The PDK used here is IHP SG13G2 with a modified .lib file: the timing, capacitance and power values were changed, while the .lef, .gds and wire RC files are unchanged. All results below are for the modified .lib, and differ from what the original PDK gives.

==> src/rtl/lcd_pkg.sv <==
// Shared definitions for the HD44780-style LCD receiver: instruction bit
// positions, blank code, FSM encoding and DDRAM address helpers.
package lcd_pkg;

    localparam int unsigned BIT_DDRAM = 7;
    localparam int unsigned BIT_CGRAM = 6;
    localparam int unsigned BIT_FUNC  = 5;
    localparam int unsigned BIT_SHIFT = 4;
    localparam int unsigned BIT_DISP  = 3;
    localparam int unsigned BIT_ENTRY = 2;
    localparam int unsigned BIT_HOME  = 1;
    localparam int unsigned BIT_CLEAR = 0;

    localparam logic [7:0]  BLANK     = 8'h20;
    localparam int unsigned NUM_CELLS = 32;

    typedef enum logic [1:0] {
        ST_IDLE  = 2'd0,
        ST_EXEC  = 2'd1,
        ST_CLEAR = 2'd2
    } lcd_state_e;

    typedef struct packed {
        logic       rs;
        logic       rw;
        logic [7:0] data;
    } lcd_cmd_t;

    // Only 0x00-0x0F (line 1) and 0x40-0x4F (line 2) are backed by cells.
    function automatic logic ac_valid(input logic [6:0] a);
        return a[5:4] == 2'b00;
    endfunction

    function automatic logic [4:0] ac_cell(input logic [6:0] a);
        return {a[6], a[3:0]};
    endfunction

    function automatic logic [6:0] ac_step(input logic [6:0] a, input logic inc);
        if (inc) begin
            if (a[3:0] == 4'hF) return a[6] ? 7'h00 : 7'h40;
            return a + 7'd1;
        end
        if (a[3:0] == 4'h0) return a[6] ? 7'h0F : 7'h4F;
        return a - 7'd1;
    endfunction

endpackage

==> src/rtl/lcd_rx_if.sv <==
// Parallel LCD bus as driven by an external LCD controller.
interface lcd_rx_if;
    logic       LCD_E;
    logic       LCD_RS;
    logic       LCD_RW;
    logic [7:0] LCD_DATA;

    modport master (output LCD_E, LCD_RS, LCD_RW, LCD_DATA);
    modport slave  (input  LCD_E, LCD_RS, LCD_RW, LCD_DATA);
endinterface

==> src/rtl/lcd_strobe_sync.sv <==
// Two-flop synchronizers for the LCD bus plus falling-edge detect on E.
module lcd_strobe_sync
    import lcd_pkg::*;
(
    input  logic       clk,
    input  logic       resetn,
    input  logic       e_in,
    input  logic       rs_in,
    input  logic       rw_in,
    input  logic [7:0] data_in,
    output logic       stb,
    output lcd_cmd_t   cmd
);

    // e_sh[1:0] is the synchronizer, e_sh[2] the previous synchronized E.
    logic [2:0] e_sh;
    lcd_cmd_t   c_s1, c_s2;

    always_ff @(posedge clk or negedge resetn) begin
        if (!resetn) begin
            e_sh <= '0;
            c_s1 <= '0;
            c_s2 <= '0;
            cmd  <= '0;
        end else begin
            e_sh <= {e_sh[1:0], e_in};
            c_s1 <= {rs_in, rw_in, data_in};
            c_s2 <= c_s1;
            cmd  <= c_s2;
        end
    end

    // cmd lags c_s2 by one cycle, matching e_sh[2], so on the falling edge it
    // holds the bus values of the last cycle E was seen high.
    assign stb = e_sh[2] & ~e_sh[1];

endmodule

==> src/rtl/lcd_rx.sv <==
// LCD controller emulator: decodes strobes from an LCD driver into a 2x16
// character DDRAM, cursor, display-on bit and emulated busy flag.
module lcd_rx
    import lcd_pkg::*;
#(
    parameter int BUSY_CYCLES = 40,
    parameter int CLR_CYCLES  = 1600
) (
    input  logic        clk,
    input  logic        resetn,
    lcd_rx_if.slave     lcd,
    input  logic [4:0]  rd_idx,
    output logic [7:0]  rd_data,
    output logic [6:0]  cursor,
    output logic        disp_on,
    output logic        busy,
    output logic        wr_pulse,
    output logic        err
);

    localparam int CNT_MAX = (CLR_CYCLES > BUSY_CYCLES) ? CLR_CYCLES : BUSY_CYCLES;
    localparam int CW      = $clog2(CNT_MAX) + 1;

    logic       stb;
    lcd_cmd_t   cmd;

    lcd_state_e state, state_nxt;
    logic [CW-1:0] cnt, cnt_nxt;
    logic       id, id_nxt, disp_nxt, wr_nxt, err_nxt;
    logic [6:0] ac_nxt;
    logic       mem_we;
    logic [4:0] mem_wa;
    logic [7:0] mem_wd;
    logic [NUM_CELLS-1:0][7:0] mem;

    lcd_strobe_sync u_sync (
        .clk     (clk),
        .resetn  (resetn),
        .e_in    (lcd.LCD_E),
        .rs_in   (lcd.LCD_RS),
        .rw_in   (lcd.LCD_RW),
        .data_in (lcd.LCD_DATA),
        .stb     (stb),
        .cmd     (cmd)
    );

    always_ff @(posedge clk or negedge resetn) begin
        if (!resetn) state <= ST_IDLE;
        else         state <= state_nxt;
    end

    always_comb begin
        state_nxt = state;
        ac_nxt    = cursor;
        id_nxt    = id;
        disp_nxt  = disp_on;
        wr_nxt    = 1'b0;
        err_nxt   = 1'b0;
        mem_we    = 1'b0;
        mem_wa    = ac_cell(cursor);
        mem_wd    = cmd.data;

        case (state)
            ST_IDLE: begin
                if (stb && !cmd.rw) begin
                    if (cmd.rs) begin
                        mem_we    = 1'b1;
                        ac_nxt    = ac_step(cursor, id);
                        wr_nxt    = 1'b1;
                        state_nxt = ST_EXEC;
                    end else if (cmd.data[BIT_DDRAM]) begin
                        if (ac_valid(cmd.data[6:0])) begin
                            ac_nxt    = cmd.data[6:0];
                            state_nxt = ST_EXEC;
                        end else begin
                            err_nxt   = 1'b1;
                        end
                    end else if (cmd.data[BIT_CGRAM] || cmd.data[BIT_FUNC] || cmd.data[BIT_SHIFT]) begin
                        state_nxt = ST_EXEC;
                    end else if (cmd.data[BIT_DISP]) begin
                        disp_nxt  = cmd.data[2];
                        state_nxt = ST_EXEC;
                    end else if (cmd.data[BIT_ENTRY]) begin
                        id_nxt    = cmd.data[1];
                        state_nxt = ST_EXEC;
                    end else if (cmd.data[BIT_HOME]) begin
                        ac_nxt    = 7'h00;
                        state_nxt = ST_EXEC;
                    end else if (cmd.data[BIT_CLEAR]) begin
                        state_nxt = ST_CLEAR;
                    end else begin
                        err_nxt   = 1'b1;
                    end
                end
            end
            ST_EXEC: begin
                if (stb && !cmd.rw) err_nxt = 1'b1;
                if (cnt == CW'(BUSY_CYCLES - 1)) state_nxt = ST_IDLE;
            end
            ST_CLEAR: begin
                if (stb && !cmd.rw) err_nxt = 1'b1;
                // First NUM_CELLS cycles blank one cell each, then home the cursor.
                if (cnt < CW'(NUM_CELLS)) begin
                    mem_we = 1'b1;
                    mem_wa = cnt[4:0];
                    mem_wd = BLANK;
                end
                if (cnt == CW'(NUM_CELLS)) begin
                    ac_nxt = 7'h00;
                    id_nxt = 1'b1;
                end
                if (cnt == CW'(CLR_CYCLES - 1)) state_nxt = ST_IDLE;
            end
            default: state_nxt = ST_IDLE;
        endcase

        cnt_nxt = (state_nxt == state && state != ST_IDLE) ? cnt + CW'(1) : '0;
    end

    always_ff @(posedge clk or negedge resetn) begin
        if (!resetn) begin
            cnt      <= '0;
            cursor   <= 7'h00;
            id       <= 1'b1;
            disp_on  <= 1'b0;
            wr_pulse <= 1'b0;
            err      <= 1'b0;
        end else begin
            cnt      <= cnt_nxt;
            cursor   <= ac_nxt;
            id       <= id_nxt;
            disp_on  <= disp_nxt;
            wr_pulse <= wr_nxt;
            err      <= err_nxt;
        end
    end

    always_ff @(posedge clk or negedge resetn) begin
        if (!resetn) begin
            mem     <= {NUM_CELLS{BLANK}};
            rd_data <= BLANK;
        end else begin
            if (mem_we) mem[mem_wa] <= mem_wd;
            rd_data <= mem[rd_idx];
        end
    end

    assign busy = (state != ST_IDLE);

endmodule

==> src/flat_wrapper.sv <==
// flat-port wrapper written by rule: the top's interface ports become plain ports
module lcd_rx_flat import lcd_pkg::*;
#(
    parameter int BUSY_CYCLES = 40,
    parameter int CLR_CYCLES  = 1600
)
  (clk, resetn, rd_idx, rd_data, cursor, disp_on, busy, wr_pulse, err, lcd_LCD_E, lcd_LCD_RS, lcd_LCD_RW, lcd_LCD_DATA);
  lcd_rx_if lcd_i ();
  input  logic clk;
  input  logic resetn;
  input  logic [4:0] rd_idx;
  output logic [7:0] rd_data;
  output logic [6:0] cursor;
  output logic disp_on;
  output logic busy;
  output logic wr_pulse;
  output logic err;
  input wire logic [$bits(lcd_i.LCD_E)-1:0] lcd_LCD_E;
  input wire logic [$bits(lcd_i.LCD_RS)-1:0] lcd_LCD_RS;
  input wire logic [$bits(lcd_i.LCD_RW)-1:0] lcd_LCD_RW;
  input wire logic [$bits(lcd_i.LCD_DATA)-1:0] lcd_LCD_DATA;
  assign lcd_i.LCD_E = lcd_LCD_E;
  assign lcd_i.LCD_RS = lcd_LCD_RS;
  assign lcd_i.LCD_RW = lcd_LCD_RW;
  assign lcd_i.LCD_DATA = lcd_LCD_DATA;
  lcd_rx #(.BUSY_CYCLES(BUSY_CYCLES), .CLR_CYCLES(CLR_CYCLES)) u_core (.clk(clk), .resetn(resetn), .lcd(lcd_i), .rd_idx(rd_idx), .rd_data(rd_data), .cursor(cursor), .disp_on(disp_on), .busy(busy), .wr_pulse(wr_pulse), .err(err));
endmodule
==> config.mk <==
export PLATFORM = ihp-sg13g2
export DESIGN_NAME = lcd_rx_flat
export DESIGN_NICKNAME = d
export VERILOG_FILES = /design/src/rtl/lcd_pkg.sv /design/src/rtl/lcd_rx_if.sv /design/src/rtl/lcd_strobe_sync.sv /design/src/rtl/lcd_rx.sv /design/src/flat_wrapper.sv
export SDC_FILE = /design/constraint.sdc
export NUM_CORES = 1
export LEC_CHECK = 0
export BUFFER_PORTS_ARGS = -buffer_cell sg13g2_buf_2
export CELL_PAD_IN_SITES_DETAIL_PLACEMENT = 1
export CELL_PAD_IN_SITES_GLOBAL_PLACEMENT = 2
export CORE_ASPECT_RATIO = 0.7
export CORE_UTILIZATION = 48
export CTS_BUF_LIST = sg13g2_buf_16
export CTS_CLUSTER_SIZE = 8
export DETAILED_ROUTE_END_ITERATION = 16
export LIB_FILES = /design/modified/sg13g2_stdcell_typ_1p20V_25C.lib
export PLACE_DENSITY = 0.91
export SKIP_CTS_REPAIR_TIMING = 1
export SYNTH_ARGS = -nofsm -noshare
export SYNTH_HDL_FRONTEND = slang
export SYNTH_SLANG_ARGS = --single-unit
export TNS_END_PERCENT = 20
==> constraint.sdc <==
create_clock -name clk -period 1.7 [get_ports clk]
set_input_delay 0.085 -clock clk [delete_from_list [all_inputs] [get_ports clk]]
set_output_delay 0.085 -clock clk [all_outputs]
set_load 0.03 [all_outputs]
==> ihp-sg13g2_excerpts/config.mk <==
# From ihp-sg13g2/config.mk (excerpt)
# A value set with ?= is a default, which the design's own settings replace.
export DONT_USE_CELLS += \
sg13g2_lgcp_1 \
sg13g2_sighold \
sg13g2_slgcp_1 \
sg13g2_dfrbp_2
export IO_PLACER_V ?= Metal2
export IO_PLACER_H ?= Metal3
export CORE_MARGIN ?= 17.5
export PLACE_DENSITY ?= 0.65
export MIN_ROUTING_LAYER    ?= Metal2
export MAX_ROUTING_LAYER    ?= Metal5
==> ihp-sg13g2_excerpts/tech.lef <==
# From ihp-sg13g2/lef/sg13g2_tech.lef (excerpt)
LAYER Metal1
  TYPE ROUTING ;
  DIRECTION HORIZONTAL ;
  PITCH 0.42 ;
  WIDTH 0.16 ;
END Metal1
LAYER Metal2
  TYPE ROUTING ;
  DIRECTION VERTICAL ;
  PITCH 0.48 ;
  WIDTH 0.20 ;
END Metal2
LAYER Metal3
  TYPE ROUTING ;
  DIRECTION HORIZONTAL ;
  PITCH 0.42 ;
  WIDTH 0.20 ;
END Metal3
LAYER Metal4
  TYPE ROUTING ;
  DIRECTION VERTICAL ;
  PITCH 0.48 ;
  WIDTH 0.20 ;
END Metal4
LAYER Metal5
  TYPE ROUTING ;
  DIRECTION HORIZONTAL ;
  PITCH 0.42 ;
  WIDTH 0.20 ;
END Metal5
# From ihp-sg13g2/lef/sg13g2_stdcell.lef (excerpt)
SITE CoreSite
  CLASS CORE ;
  SIZE 0.48 BY 3.78 ;
END CoreSite
==> ihp-sg13g2_excerpts/setRC.tcl <==
# From ihp-sg13g2/setRC.tcl (excerpt)
# Resistance in kohm and capacitance in pF, per um of wire. Final timing uses extracted values instead.
set_layer_rc -layer Metal2 -resistance 2.53519E-03 -capacitance 1.69121E-04
set_layer_rc -layer Metal3 -resistance 1.54329E-03 -capacitance 1.82832E-04
set_layer_rc -layer Metal4 -resistance 6.31424E-04 -capacitance 1.66454E-04
set_layer_rc -layer Metal5 -resistance 6.84051E-04 -capacitance 8.57431E-05
set_wire_rc -signal -resistance 2.07259E-03 -capacitance 1.73072E-04
set_wire_rc -clock -resistance 2.48603E-03 -capacitance 1.44812E-04
==> ihp-sg13g2_excerpts/modified/cells.lib <==
/* modified .lib: these are not the original PDK's values */
/* Excerpt of the modified library that the flow read. It holds, for a selection of cell families,
   the type with the most total area after synthesis of the first run. It also covers part of the
   worst setup path after layout of the first run. Delay tables are given for some arcs of that
   path, cut to the rows and columns near its slews and loads. Where several tables fit an arc's
   edges, the slowest sets its delay; tables that set no delay on this path are left out. The other
   tables are samples, cut to their first index points. Other cells, attributes and tables are
   omitted. */
/* /design/modified/sg13g2_stdcell_typ_1p20V_25C.lib (modified) */
library (sg13g2_stdcell_typ_1p20V_25C) {
  delay_model : table_lookup;
  capacitive_load_unit (1,pf);
  leakage_power_unit : "1pW";
  time_unit : "1ns";
  voltage_unit : "1V";
  nom_voltage : 1.2;
  power_lut_template (POWER_7x7ds1) {
    variable_1 : input_transition_time;
    variable_2 : total_output_net_capacitance;
  }
  lu_table_template (TIMING_DELAY_7x7ds1) {
    variable_1 : input_net_transition;
    variable_2 : total_output_net_capacitance;
  }
  power_lut_template (passive_POWER_7x1ds1) {
    variable_1 : input_transition_time;
  }
  cell (sg13g2_a22oi_1) {
    area : 10.8486;
    cell_leakage_power : 118.035;
    pin (Y) {
      direction : "output";
      function : "!((A1*A2)+(B1*B2))";
      timing () {
        related_pin : "B2";
        timing_sense : negative_unate;
        timing_type : combinational;
        when : "(A1 * !A2)";
        cell_fall (TIMING_DELAY_7x7ds1) {
          index_1 ("0.174, 0.3294, 0.6408, 1.263");
          index_2 ("0.001, 0.0234, 0.039");
          values ( \
            "0.0519252, 0.144569, 0.192743", \
            "0.0655073, 0.184137, 0.240442", \
            "0.08449, 0.242843, 0.314784", \
            "0.109376, 0.326202, 0.420909" \
          );
        }
      }
    }
    pin (A1) {
      direction : "input";
      capacitance : 0.00350708;
      rise_capacitance : 0.00348104;
      fall_capacitance : 0.00353311;
    }
    pin (A2) {
      direction : "input";
      capacitance : 0.00349813;
      rise_capacitance : 0.00355618;
      fall_capacitance : 0.00344009;
    }
    pin (B1) {
      direction : "input";
      capacitance : 0.00343279;
      rise_capacitance : 0.00358781;
      fall_capacitance : 0.00327779;
    }
    pin (B2) {
      direction : "input";
      capacitance : 0.00340739;
      rise_capacitance : 0.00347903;
      fall_capacitance : 0.00333576;
    }
  }
  cell (sg13g2_and2_1) {
    area : 9.072;
    cell_leakage_power : 211.919;
    pin (X) {
      direction : "output";
      function : "(A*B)";
      timing () {
        related_pin : "A";
        timing_sense : positive_unate;
        timing_type : combinational;
        cell_rise (TIMING_DELAY_7x7ds1) {
          index_1 ("0.0186, 0.0966, 0.174");
          index_2 ("0.001, 0.0234");
          values ( \
            "0.0364636, 0.0742951", \
            "0.054168, 0.0925348", \
            "0.065786, 0.104607" \
          );
        }
      }
    }
    pin (A) {
      direction : "input";
      capacitance : 0.00284767;
      rise_capacitance : 0.00284969;
      fall_capacitance : 0.00284563;
    }
    pin (B) {
      direction : "input";
      capacitance : 0.00284045;
      rise_capacitance : 0.00290024;
      fall_capacitance : 0.00278067;
    }
  }
  cell (sg13g2_buf_1) {
    area : 7.2576;
    pin (X) {
      direction : "output";
      function : "A";
      timing () {
        related_pin : "A";
        timing_sense : positive_unate;
        timing_type : combinational;
        cell_fall (TIMING_DELAY_7x7ds1) {
          index_1 ("0.0186, 0.0966, 0.174, 0.3294");
          index_2 ("0.001, 0.0234, 0.039, 0.0648, 0.108");
          values ( \
            "0.0416317, 0.0852339, 0.112791, 0.158133, 0.233955", \
            "0.0675302, 0.112287, 0.139897, 0.185275, 0.261107", \
            "0.0832826, 0.129137, 0.156832, 0.202331, 0.278132", \
            "0.104853, 0.153725, 0.181346, 0.226895, 0.302722" \
          );
        }
      }
    }
    pin (A) {
      direction : "input";
      capacitance : 0.00255763;
      rise_capacitance : 0.00259078;
      fall_capacitance : 0.00252448;
    }
  }
  cell (sg13g2_buf_16) {
    area : 45.36;
    cell_leakage_power : 1094.46;
    pin (X) {
      direction : "output";
      function : "A";
    }
    pin (A) {
      direction : "input";
      capacitance : 0.0192664;
      rise_capacitance : 0.0195895;
      fall_capacitance : 0.0189433;
    }
  }
  cell (sg13g2_dfrbpq_1) {
    area : 48.9888;
    cell_leakage_power : 571.778;
    pin (Q) {
      direction : "output";
      function : "IQ";
      timing () {
        related_pin : "CLK";
        timing_sense : non_unate;
        timing_type : rising_edge;
        cell_fall (TIMING_DELAY_7x7ds1) {
          index_1 ("0.0186, 0.0966");
          index_2 ("0.001, 0.0234, 0.039, 0.0648");
          values ( \
            "0.100285, 0.135927, 0.158425, 0.195558", \
            "0.124731, 0.160454, 0.183042, 0.220156" \
          );
        }
      }
    }
    pin (CLK) {
      direction : "input";
      capacitance : 0.0025758;
      rise_capacitance : 0.0027615;
      fall_capacitance : 0.00235916;
      internal_power () {
        rise_power (passive_POWER_7x1ds1) {
          index_1 ("0.0186, 0.0966, 0.174");
          values ( \
            "0.0106049, 0.0102341, 0.0102594" \
          );
        }
      }
    }
    pin (D) {
      direction : "input";
      capacitance : 0.00132025;
      rise_capacitance : 0.00131086;
      fall_capacitance : 0.00132964;
    }
    pin (RESET_B) {
      direction : "input";
      capacitance : 0.00473059;
      rise_capacitance : 0.00473983;
      fall_capacitance : 0.00472289;
    }
    ff (IQ,IQN) {
      clear : "RESET_B'";
      clocked_on : "CLK";
      next_state : "D";
    }
  }
  cell (sg13g2_inv_1) {
    area : 5.4432;
    cell_leakage_power : 80.6441;
    pin (Y) {
      direction : "output";
      function : "!(A)";
      timing () {
        related_pin : "A";
        timing_sense : negative_unate;
        timing_type : combinational;
        cell_rise (TIMING_DELAY_7x7ds1) {
          index_1 ("0.0186, 0.0966, 0.174");
          index_2 ("0.001, 0.0234, 0.039");
          values ( \
            "0.0156292, 0.0645216, 0.0973841", \
            "0.0302734, 0.096808, 0.13098", \
            "0.0375891, 0.122383, 0.16054" \
          );
        }
      }
    }
    pin (A) {
      direction : "input";
      capacitance : 0.00278143;
      rise_capacitance : 0.00283162;
      fall_capacitance : 0.00273124;
    }
  }
  cell (sg13g2_mux4_1) {
    area : 38.1024;
    cell_leakage_power : 404.528;
    pin (X) {
      direction : "output";
      function : "(A0*(!S0*!S1))+(A1*(S0*!S1))+(A2*(!S0*S1))+(A3*(S0*S1))";
      timing () {
        related_pin : "A0";
        timing_sense : positive_unate;
        timing_type : combinational;
        cell_rise (TIMING_DELAY_7x7ds1) {
          index_1 ("0.0186, 0.0966, 0.174");
          index_2 ("0.001, 0.0234");
          values ( \
            "0.127868, 0.201973", \
            "0.158515, 0.232745", \
            "0.184143, 0.259254" \
          );
        }
      }
      internal_power () {
        related_pin : "S1";
        rise_power (POWER_7x7ds1) {
          index_1 ("0.0186, 0.0966, 0.174");
          index_2 ("0.001, 0.0234");
          values ( \
            "0.00728774, 0.00758096", \
            "0.00757527, 0.00793042", \
            "0.00784178, 0.0081104" \
          );
        }
      }
    }
    pin (A0) {
      direction : "input";
      capacitance : 0.00244851;
      rise_capacitance : 0.00248677;
      fall_capacitance : 0.00241025;
    }
    pin (A1) {
      direction : "input";
      capacitance : 0.00242857;
      rise_capacitance : 0.00246448;
      fall_capacitance : 0.00239267;
    }
    pin (A2) {
      direction : "input";
      capacitance : 0.00244732;
      rise_capacitance : 0.00248406;
      fall_capacitance : 0.00241058;
    }
    pin (A3) {
      direction : "input";
      capacitance : 0.00250167;
      rise_capacitance : 0.00253738;
      fall_capacitance : 0.00246595;
    }
    pin (S0) {
      direction : "input";
      capacitance : 0.00725893;
      rise_capacitance : 0.00865098;
      fall_capacitance : 0.00586687;
    }
    pin (S1) {
      direction : "input";
      capacitance : 0.00441588;
      rise_capacitance : 0.0044645;
      fall_capacitance : 0.00436726;
    }
  }
  cell (sg13g2_nand2_1) {
    area : 7.2576;
    cell_leakage_power : 97.4947;
    pin (Y) {
      direction : "output";
      function : "!(A*B)";
      timing () {
        related_pin : "A";
        timing_sense : negative_unate;
        timing_type : combinational;
        cell_rise (TIMING_DELAY_7x7ds1) {
          index_1 ("0.0186, 0.0966");
          index_2 ("0.001, 0.0234, 0.039");
          values ( \
            "0.0149939, 0.0573278, 0.0858634", \
            "0.0288457, 0.0854786, 0.115032" \
          );
        }
      }
    }
    pin (A) {
      direction : "input";
      capacitance : 0.00227988;
      rise_capacitance : 0.00231284;
      fall_capacitance : 0.00224693;
    }
    pin (B) {
      direction : "input";
      capacitance : 0.00235271;
      rise_capacitance : 0.00244586;
      fall_capacitance : 0.00225956;
    }
  }
  cell (sg13g2_nor2_1) {
    area : 7.2576;
    cell_leakage_power : 82.9235;
    pin (Y) {
      direction : "output";
      function : "!(A+B)";
    }
    pin (A) {
      direction : "input";
      capacitance : 0.00294946;
      rise_capacitance : 0.00292181;
      fall_capacitance : 0.0029771;
    }
    pin (B) {
      direction : "input";
      capacitance : 0.00283149;
      rise_capacitance : 0.00290299;
      fall_capacitance : 0.00275998;
    }
  }
  cell (sg13g2_nor3_1) {
    area : 9.072;
    pin (Y) {
      direction : "output";
      function : "!(A+B+C)";
      timing () {
        related_pin : "B";
        timing_sense : negative_unate;
        timing_type : combinational;
        cell_rise (TIMING_DELAY_7x7ds1) {
          index_1 ("0.0186, 0.0966, 0.174");
          index_2 ("0.039, 0.0648, 0.108");
          values ( \
            "0.34589, 0.537322, 0.858024", \
            "0.370622, 0.562666, 0.883941", \
            "0.392994, 0.585375, 0.906703" \
          );
        }
      }
    }
    pin (A) {
      direction : "input";
      capacitance : 0.00292065;
      rise_capacitance : 0.00288103;
      fall_capacitance : 0.00296027;
    }
    pin (B) {
      direction : "input";
      capacitance : 0.00293159;
      rise_capacitance : 0.00292227;
      fall_capacitance : 0.00294092;
    }
    pin (C) {
      direction : "input";
      capacitance : 0.0028118;
      rise_capacitance : 0.00288689;
      fall_capacitance : 0.0027367;
    }
  }
  cell (sg13g2_o21ai_1) {
    area : 9.072;
    cell_leakage_power : 119.042;
    pin (Y) {
      direction : "output";
      function : "!((A1+A2)*B1)";
      timing () {
        related_pin : "A2";
        timing_sense : negative_unate;
        timing_type : combinational;
        cell_rise (TIMING_DELAY_7x7ds1) {
          index_1 ("0.0186, 0.0966, 0.174");
          index_2 ("0.001, 0.0234, 0.039");
          values ( \
            "0.0532203, 0.196891, 0.2946", \
            "0.0799866, 0.229313, 0.327342", \
            "0.0987732, 0.260983, 0.359411" \
          );
        }
      }
      internal_power () {
        related_pin : "B1";
        rise_power (POWER_7x7ds1) {
          index_1 ("0.0186, 0.0966");
          index_2 ("0.001, 0.0234");
          values ( \
            "0.00169162, 0.0022046", \
            "0.00153842, 0.00196884" \
          );
        }
      }
    }
    pin (A1) {
      direction : "input";
      capacitance : 0.00259609;
      rise_capacitance : 0.00266742;
      fall_capacitance : 0.00252477;
    }
    pin (A2) {
      direction : "input";
      capacitance : 0.00257226;
      rise_capacitance : 0.00271621;
      fall_capacitance : 0.00242832;
    }
    pin (B1) {
      direction : "input";
      capacitance : 0.00247142;
      rise_capacitance : 0.00254071;
      fall_capacitance : 0.00240212;
    }
  }
  cell (sg13g2_or2_1) {
    area : 9.072;
    cell_leakage_power : 124.087;
    pin (X) {
      direction : "output";
      function : "(A+B)";
      timing () {
        related_pin : "A";
        timing_sense : positive_unate;
        timing_type : combinational;
        cell_fall (TIMING_DELAY_7x7ds1) {
          index_1 ("0.0186, 0.0966");
          index_2 ("0.0234, 0.039");
          values ( \
            "0.0959994, 0.117976", \
            "0.11441, 0.136407" \
          );
        }
      }
    }
    pin (A) {
      direction : "input";
      capacitance : 0.00199969;
      rise_capacitance : 0.00199203;
      fall_capacitance : 0.00200733;
    }
    pin (B) {
      direction : "input";
      capacitance : 0.00186067;
      rise_capacitance : 0.00190266;
      fall_capacitance : 0.00181867;
    }
  }
  cell (sg13g2_xnor2_1) {
    area : 14.5152;
    cell_leakage_power : 239.563;
    pin (Y) {
      direction : "output";
      function : "!(A^B)";
      timing () {
        related_pin : "A";
        timing_sense : non_unate;
        timing_type : combinational;
        cell_rise (TIMING_DELAY_7x7ds1) {
          index_1 ("0.0186, 0.0966, 0.174");
          index_2 ("0.001, 0.0234");
          values ( \
            "0.0288299, 0.0987999", \
            "0.043427, 0.115849", \
            "0.052495, 0.130575" \
          );
        }
      }
    }
    pin (A) {
      direction : "input";
      capacitance : 0.0059591;
      rise_capacitance : 0.00599428;
      fall_capacitance : 0.00592392;
    }
    pin (B) {
      direction : "input";
      capacitance : 0.00539361;
      rise_capacitance : 0.00541619;
      fall_capacitance : 0.00537103;
    }
  }
}
The following results are with the modified .lib, not the original.
# Cells and area after synthesis of the first run, for the excerpt's cell types
# synth_cell_usage
cell_type,count,total_area_um2
dfrbpq_1,322,15774.4
o21ai_1,417,3783.0
mux4_1,64,2438.6
nand2_1,138,1001.5
buf_16,15,680.4
buf_1,74,537.1
or2_1,41,372.0
nor2_1,46,333.8
and2_1,17,154.2
a22oi_1,14,151.9
xnor2_1,7,101.6
nor3_1,10,90.7
inv_1,15,81.6
types not in the excerpt (19),293,3668.7
total,1473,29169.6

# Cell delays on the worst setup path of the routed design of the first run
# With extracted wires. A load is pins plus wire; the timer also models wire resistance, so a delay can differ from the table's value at that load.
# layout_launch
path_kind,register to register
launch_clk_at_ns,0.2139
# layout_path_arcs
cell_type,arc,edges,input_wire_delay_ns,in_slew_ns,load_pF,cell_delay_ns
dfrbpq_1,CLK->Q,rise->fall,0.0000,0.0188,0.0289,0.1438
or2_1,A->X,fall->fall,0.0002,0.0612,0.0382,0.1261
nor3_1,B->Y,fall->rise,0.0012,0.0787,0.0477,0.4285
a22oi_1,B2->Y,rise->fall,0.0018,0.5191,0.0376,0.2791
buf_1,A->X,fall->fall,0.0010,0.2261,0.0626,0.2057
buf_1,A->X,fall->fall,0.0014,0.1569,0.0240,0.1263
o21ai_1,A2->Y,fall->rise,0.0002,0.0646,0.0085,0.1185
o21ai_1,B1->Y,rise->fall,0.0001,0.1091,0.0044,0.0646
# layout_path_end
t_arrival_ns,1.7126
t_required_ns,1.8367
setup_slack_ns,0.1241

The following results are with the modified .lib, not the original.
==> results of run 1 <==
## cells by family (layout without fill, tap and decap cells)
group,after synthesis,in the layout,synth area share
buf+inv,174,354,0.0741
flops,322,322,0.541
simple gates,403,403,0.122
mux,117,117,0.117
compound gates,445,445,0.140
xor+xnor,12,12,0.00597
## registers in the layout (all words and copies together), names as in the netlist, 2 cells and up
register            flops
u_core.mem            256
u_core.u_sync.c_s1     10
u_core.rd_data          8
u_core.u_sync.cmd      10
u_core.cnt             12
u_core.u_sync.c_s2     10
u_core.cursor           7
u_core.state            2
u_core.u_sync.e_sh      3
## metrics by stage
stage	total power, mW	util	instance area (um^2)	std cells	hold WS (ns)
CTS	18.7	0.530	31900	1642	-0.111
detailed placement	12.6	0.487	29200	1584	0.119
finish	18.7	0.533	32000	1653	0.0883
global placement	12.5	0.487	29200	1584	0.119
global route	19.2	0.533	32000	1653	0.0508
floorplan	12.1	-	29200	1473	0.106
## report_power, final
group / internal, mW / total, mW / switching, mW
Sequential: 10.2 / 10.4 / 0.195
Clock: 3.67 / 6.08 / 2.41
Combinational: 0.676 / 2.24 / 1.56
## synth_stat cells
| library cell | count |
|---|---|
| buf_4 | 10 |
| dfrbpq_1 | 322 |
| nor2_1 | 46 |
| and2_1 | 17 |
| or3_1 | 2 |
| xnor2_1 | 7 |
| nand3_1 | 60 |
| and3_1 | 4 |
| a21oi_1 | 8 |
| mux2_1 | 45 |
| nand4_1 | 6 |
| a21o_1 | 6 |
| nor2b_1 | 10 |
| nor4_1 | 16 |
| and4_1 | 3 |
| buf_8 | 12 |
| o21ai_1 | 417 |
| nor4_2 | 5 |
| inv_1 | 15 |
| a22oi_1 | 14 |
| nor3_1 | 10 |
| buf_1 | 74 |
| buf_2 | 48 |
| or4_1 | 17 |
| buf_16 | 15 |
| xor2_1 | 5 |
| or2_1 | 41 |
| nand2b_1 | 27 |
| nand3b_1 | 1 |
| nand2_1 | 138 |
| mux2_2 | 8 |
| mux4_1 | 64 |
## critical path: stages (launching register included)
cell      delay [ns]
dfrbpq_1        0.14
or2_1           0.13
nor3_1          0.43
a22oi_1         0.28
buf_1           0.21
buf_1           0.13
o21ai_1         0.12
o21ai_1         0.06
## area by class of cell
type,instances,share of cell area
multi-input cells,977,0.351
clock buffers,58,0.0821
repair buffers,281,0.0722
flip-flops and latches,322,0.492
inverters,15,0.00255
## layer usage
metal	part of all wire	wire, um	GRT usage	vias to the layer above
Metal1	-	-	-	5930
Metal2	0.49	32900	0.250	6082
Metal3	0.49	32900	0.194	269
Metal4	0.024	1620	0.000642	12
Metal5	0.00090	61	0	-
## path summary, 6_finish.rpt
kind,startpoint,endpoint,slack [ns],cells past startpoint
min reg2reg,u_core.u_sync.c_s2[1],u_core.u_sync.cmd[1],0.12,0
min in group asynchronous,resetn,u_core.mem[199],0.19,2
max in group asynchronous,resetn,u_core.mem[104],1.01,5
max reg2reg,u_core.state[0],u_core.mem[117],0.12,7
max,u_core.state[0],u_core.mem[117],0.12,7
min,rd_idx[4],u_core.rd_data[2],0.09,3
==> flow_summary.yaml, run 1 <==
timing:
  worstMarginPinSlew_ns: 0.542
  rsz0062_at_grt: "no"
  worst_slack_ns: 0.124
  min_period_ns: 1.58
  setup_viol: 0
  hold_viol: 0
  fmax_mhz: 635
  period_share: 0.927
  skew_ns: 0.00598
  relSlewSlack: 0.784
  drv_fanout: 0
  tns_ns: 0
  drv_slew: 0
synthesis:
  syn_inst: 1473
  ys_seq_elements: 322
  netlist.area_leader.share: 0.541
  yosysWarningCount: 1
  yosysSeqAreaShare: 0.541
  synth_top_area_cell: "dfrbpq_1"
  synthesis.area_um2: 29200
  synthDistinctLibCells: 32
  synth_area_per_cell_um2: 19.8
  synth.area.top_cells: "dfrbpq_1 (54%), o21ai_1 (13%), mux4_1 (8.4%)"
  synth_fp_nets: 1491
placed_design:
  io_buffers: 36
  hpwl_um: 50500
  gp_congestion: 0.499
  pre_cts_ws_ns: 0.226
critical_path:
  crit_type: "reg2reg"
  critical_path_required_ns: 1.84
  start_kind: "register"
  critPathMaxFanout: 8
  endpoint_kind: "register"
  cp_data_arrival_time_ns: 1.71
layout:
  diodes: 0
  seq_area_um2: 15800
  fill_cells: 3645
  layout_commonest_cell: "o21ai_1"
  most-common-layout-cells: "o21ai_1 (417), dfrbpq_1 (322), buf_1 (218)"
  drive_gt1_frac: 0.0744
  synthToLayoutAreaGrowth_pct: 9.82
  multi_input_area_um2: 11200
  nets: 1665
route:
  antenna_left: 0
  drt_iter0_markers: 779
  wire_per_inst_um: 40.8
  drc: 0
  viasPerCell: 7.44
  first_pass_iters: 5
  wl_um: 67400
  vias: 12300
floorplan:
  start_util: 0.486
  rows: 54
  die_h_um: 241
  core_area_um2: 60100
  die-area_um2: 79500
  die_w_um: 330
  taps: 0
  num_io_pins: 37
flow_run:
  cap_violations: 0
worst_hold_path:
  hold_path_class: "in2reg"
cts:
  clock_sinks: 322
  htree_levels: 3
  cts_max_path_buffers: 3
  clkTransAtPathRegs_ns: 0.02
  cts-root-buf: "buf_16"
  cts_buffers: 50
  cts_tree: "done"
  insertion_delay_ns: 0.22
global_routing:
  grt_overflow: 0
  grt_max_degree: 9
  antenna_found_initial: 0
  track_usage: 0.110
  grt_first_pass_wirelength_um: 102000
  grt_pass1_vias: 12900
run_status:
  status: "finished clean"
power:
  p_leak_nw: 2330
  power_density_nw_per_um2: 583
  peakVddDrop_v: 0.0117
Power figures use the tool's default switching activity.
==> run 2, diff against run 1 <==
CORE_UTILIZATION = 45   (was 48)
PLACE_DENSITY = 0.86   (was 0.91)
clock period = 1.5 ns   (was 1.7 ns; I/O delays follow)
The following results are with the modified .lib, not the original.
==> flow_summary.yaml, run 2 (synthesized netlist as in run 1, its figures left out) <==
timing:
  tns_ns: 0
  period_share: 0.931
  hold_viol: 0
  skew_ns: 0.00728
  worstMarginPinSlew_ns: 0.484
  drv_slew: 0
  relSlewSlack: 0.807
  fmax_mhz: 716
  setup_viol: 0
  min_period_ns: 1.40
  rsz0062_at_grt: "no"
  drv_fanout: 0
route:
  drc: 0
  vias: 12200
  wl_um: 68300
  wl_metal2_um: 32800
  first_pass_iters: 4
  dr_wl_metal4_um: 1680
  wire_per_inst_um: 40.9
  drt_iter0_markers: 681
  antenna_left: 0
  wl_metal3_um: 33800
  viasPerCell: 7.33
critical_path:
  critPathMaxFanout: 8
  start_kind: "register"
  critPathTopFamily: "simple AND/OR/NAND/NOR gates"
  crit_chain: "or4_1, nor4_2, buf_1, mux2_2, buf_1, o21ai_1, o21ai_1"
  crit_type: "reg2reg"
  cp.buffers_inverters: 2
  crit_start: "u_core.cnt[6]"
  path_depth: 7
  reg2regPathDepth: 7
  critical_path_required_ns: 1.63
  endpoint_kind: "register"
  cp_data_arrival_time_ns: 1.53
  slowest_stage: "mux2_2"
  critPathMaxStageDelay_ns: 0.28
  worstReg2RegStart: "u_core.cnt[6]"
cts:
  cts-root-buf: "buf_16"
  clock_sinks: 322
  cts_tree: "done"
  cts_buffers: 50
  cts_max_path_buffers: 3
  htree_levels: 3
  insertion_delay_ns: 0.22
  clkTransAtPathRegs_ns: 0.02
layout:
  synthToLayoutAreaGrowth_pct: 10.5
  drive_gt1_frac: 0.0893
  top_register: "u_core.mem"
  reg_top3: "u_core.mem x256, u_core.cnt x12"
  layout_commonest_cell: "o21ai_1"
  nets: 1681
  fin_cells: 1669
  design_area_um2: 32200
  diodes: 0
  largest_reg_flops: 256
  most-common-layout-cells: "o21ai_1 (417), dfrbpq_1 (322), buf_1 (208)"
global_routing:
  grt_first_pass_wirelength_um: 102000
  grt_max_degree: 9
  grt_overflow: 0
  grt_pass1_vias: 13200
  antenna_found_initial: 0
  track_usage: 0.105
placed_design:
  io_buffers: 36
  dpl_cell_area_um2: 29400
  gp_congestion: 0.470
  dp_cells: 1597
  hpwl_um: 51900
floorplan:
  core_area_um2: 63200
  taps: 0
  num_io_pins: 37
  start_util: 0.462
  die_w_um: 339
  die_h_um: 248
  die-area_um2: 84200
  rows: 55
worst_hold_path:
  hold_path_class: "in2async"
power:
  p_leak_nw: 2570
  peakVddDrop_v: 0.0112
  power_density_nw_per_um2: 660
run_status:
  status: "finished clean"
flow_run:
  cap_violations: 0
==> run 2: cell count changes in the layout (fill, tap and decap cells not counted), sizes merged <==
cell  delta
buf     +16
==> run 2: final timing paths <==
path / end / slack (ns)
max in group asynchronous: u_core.mem[173] / 0.90
worst min-delay path: u_core.mem[102] / 0.04
worst min register to register: u_core.u_sync.cmd[9] / 0.12
min in group clk: u_core.rd_data[2] / 0.08
worst max register to register: u_core.mem[127] / 0.10
worst max-delay path: u_core.mem[127] / 0.10
==> run 2: cell type report <==
type	instances	area [um^2]
inverters	15	81.6
flip-flops and latches	322	15800
repair buffers	297	2510
multi-input cells	977	11200
fillers	3881	30900
clock buffers	58	2630
==> run 2: stage by stage <==
| stage | setup slack (ns) | power [mW] | hold slack [ns] | utilization |
|---|---|---|---|---|
| floorplan | 0.403 | 13.7 | 0.0959 | - |
| global placement | 0.185 | 14.2 | 0.118 | 0.465 |
| detailed placement | -0.0336 | 14.3 | 0.119 | 0.465 |
| CTS | -0.0604 | 21.2 | -0.121 | 0.507 |
| global route | 0.0171 | 21.9 | 0.0202 | 0.510 |
| finish | 0.103 | 21.3 | 0.0443 | 0.510 |
==> run 2: power breakdown <==
part           internal, mW  switching [mW]
clock network          4.16            2.80
registers              11.5           0.230
logic                 0.774            1.79
==> run 2: worst reg2reg max path: cells and delay by family (launching register included) <==
kind,cells,stage delay [ns]
simple gates,2,0.37
buf+inv,2,0.32
mux,1,0.28
compound gates,2,0.21
flops,1,0.13
==> run 2: metal layers <==
metal   vias to the layer above  track usage  share of wire
Metal5                        -            0       0.000044
Metal4                        2      0.00127          0.025
Metal3                      236        0.189           0.50
Metal2                     6042        0.232           0.48
Metal1                     5948            -              -
==> run 3, diff against run 2 <==
PLACE_DENSITY = 0.92   (was 0.86)
REMOVE_ABC_BUFFERS = 1   (was unset)
The following results are with the modified .lib, not the original.
==> flow_summary.yaml, run 3 (synthesized netlist as in run 1, its figures left out) <==
run_status:
  status: "finished clean"
timing:
  rsz0062_at_grt: "no"
  worstMarginPinSlew_ns: 0.565
  relSlewSlack: 0.775
  tns_ns: 0
  fmax_mhz: 704
  hold_ws_ns: 0.0895
  setup_viol: 0
  period_share: 0.947
  skew_ns: 0.00502
  min_period_ns: 1.42
  drv_slew: 0
  drv_fanout: 0
  hold_viol: 0
cts:
  cts_buffers: 50
  insertion_delay_ns: 0.22
  htree_levels: 3
  cts-root-buf: "buf_16"
  clkTransAtPathRegs_ns: 0.02
  cts_tree: "done"
  cts_max_path_buffers: 3
  clock_sinks: 322
worst_hold_path:
  hold_path_class: "in2reg"
layout:
  fill_cells: 3888
  layout_commonest_cell: "o21ai_1"
  reg_top3: "u_core.mem x256, u_core.cnt x12"
  drive_gt1_frac: 0.0904
  design_area_um2: 32100
  largest_reg_flops: 256
  top_register: "u_core.mem"
  most-common-layout-cells: "o21ai_1 (417), dfrbpq_1 (322), buf_1 (188)"
  synthToLayoutAreaGrowth_pct: 10.1
  fin_cells: 1649
  diodes: 0
  nets: 1661
  final_util: 0.509
floorplan:
  die-area_um2: 84200
  taps: 0
  die_h_um: 248
  rows: 55
  start_util: 0.462
  core_area_um2: 63200
  num_io_pins: 37
  die_w_um: 339
flow_run:
  cap_violations: 0
power:
  peakVddDrop_v: 0.00946
  p_leak_nw: 2590
  power_density_nw_per_um2: 660
critical_path:
  critPathMaxFanout: 8
  slowest_stage: "nor4_2"
  crit_chain: "or4_1, nor4_2, buf_8, mux2_2, buf_1, o21ai_1, o21ai_1"
  endpoint_kind: "register"
  critPathTopFamily: "simple AND/OR/NAND/NOR gates"
  cp.buffers_inverters: 2
  crit_type: "reg2reg"
  critPathMaxStageDelay_ns: 0.30
  critical_path_required_ns: 1.63
  start_kind: "register"
  cp_data_arrival_time_ns: 1.56
  cp_common_cell: "o21ai_1"
global_routing:
  track_usage: 0.0979
  grt_first_pass_wirelength_um: 97200
  grt_overflow: 0
  grt_pass1_vias: 13000
  antenna_found_initial: 0
  grt_max_degree: 9
placed_design:
  dpl_cell_area_um2: 29300
  gp_congestion: 0.477
  io_buffers: 36
  dp_cells: 1578
  hpwl_um: 49200
route:
  antenna_left: 0
  drt_iter0_markers: 599
  viasPerCell: 7.37
  wire_per_inst_um: 39.0
  drc: 0
  vias: 12200
  wl_um: 64400
  first_pass_iters: 5
[run 3: cell count changes in the layout (fill, tap and decap cells not counted)]
cell   change
buf_2      -7
buf_1     -20
buf_4      +7
[run 3: tightest hold or removal path: cells and delay by family]
family / cells / cell delay, ns
simple gates: 2 / 0.13
buf+inv: 1 / 0.07
[run 3: path summary, 6_finish.rpt]
check                      depth (start not counted)  slack (ns)                   end                   from
max                                                7        0.08       u_core.mem[119]          u_core.cnt[8]
min                                                3        0.09     u_core.rd_data[2]              rd_idx[4]
max reg2reg                                        7        0.08       u_core.mem[119]          u_core.cnt[8]
min reg2reg                                        0        0.12  u_core.u_sync.cmd[3]  u_core.u_sync.c_s2[3]
max in group asynchronous                          5        0.91         u_core.mem[1]                 resetn
min in group asynchronous                          2        0.19       u_core.mem[218]                 resetn
[run 3: layout make-up]
class                      instances  area (um^2)  share of cell area
inverter                          15         81.6             0.00254
timing repair buffer             277         2400              0.0748
sequential                       322        15800               0.491
clock buffer                      58         2630              0.0819
multi-input combinational        977        11200               0.350
[run 3: through the flow]
step	setup WS, ns	power [mW]
floorplan	-0.0391	13.0
finish	0.0789	21.2
global route	0.00193	21.8
CTS	0.103	21.1
global placement	0.195	14.2
detailed placement	0.105	14.2
[run 3: routing by layer]
metal | part of all wire | vias up | global-route usage | routed length [um]
Metal3 | 0.51 | 229 | 0.181 | 32900
Metal2 | 0.47 | 6028 | 0.212 | 30100
Metal1 | - | 5900 | - | -
Metal5 | 0 | - | 0 | 0
Metal4 | 0.021 | 0 | 0.000457 | 1380
[run 3: power by group]
part,internal (mW),switching [mW]
Sequential,11.5,0.230
Combinational,0.782,1.75
Clock,4.16,2.75
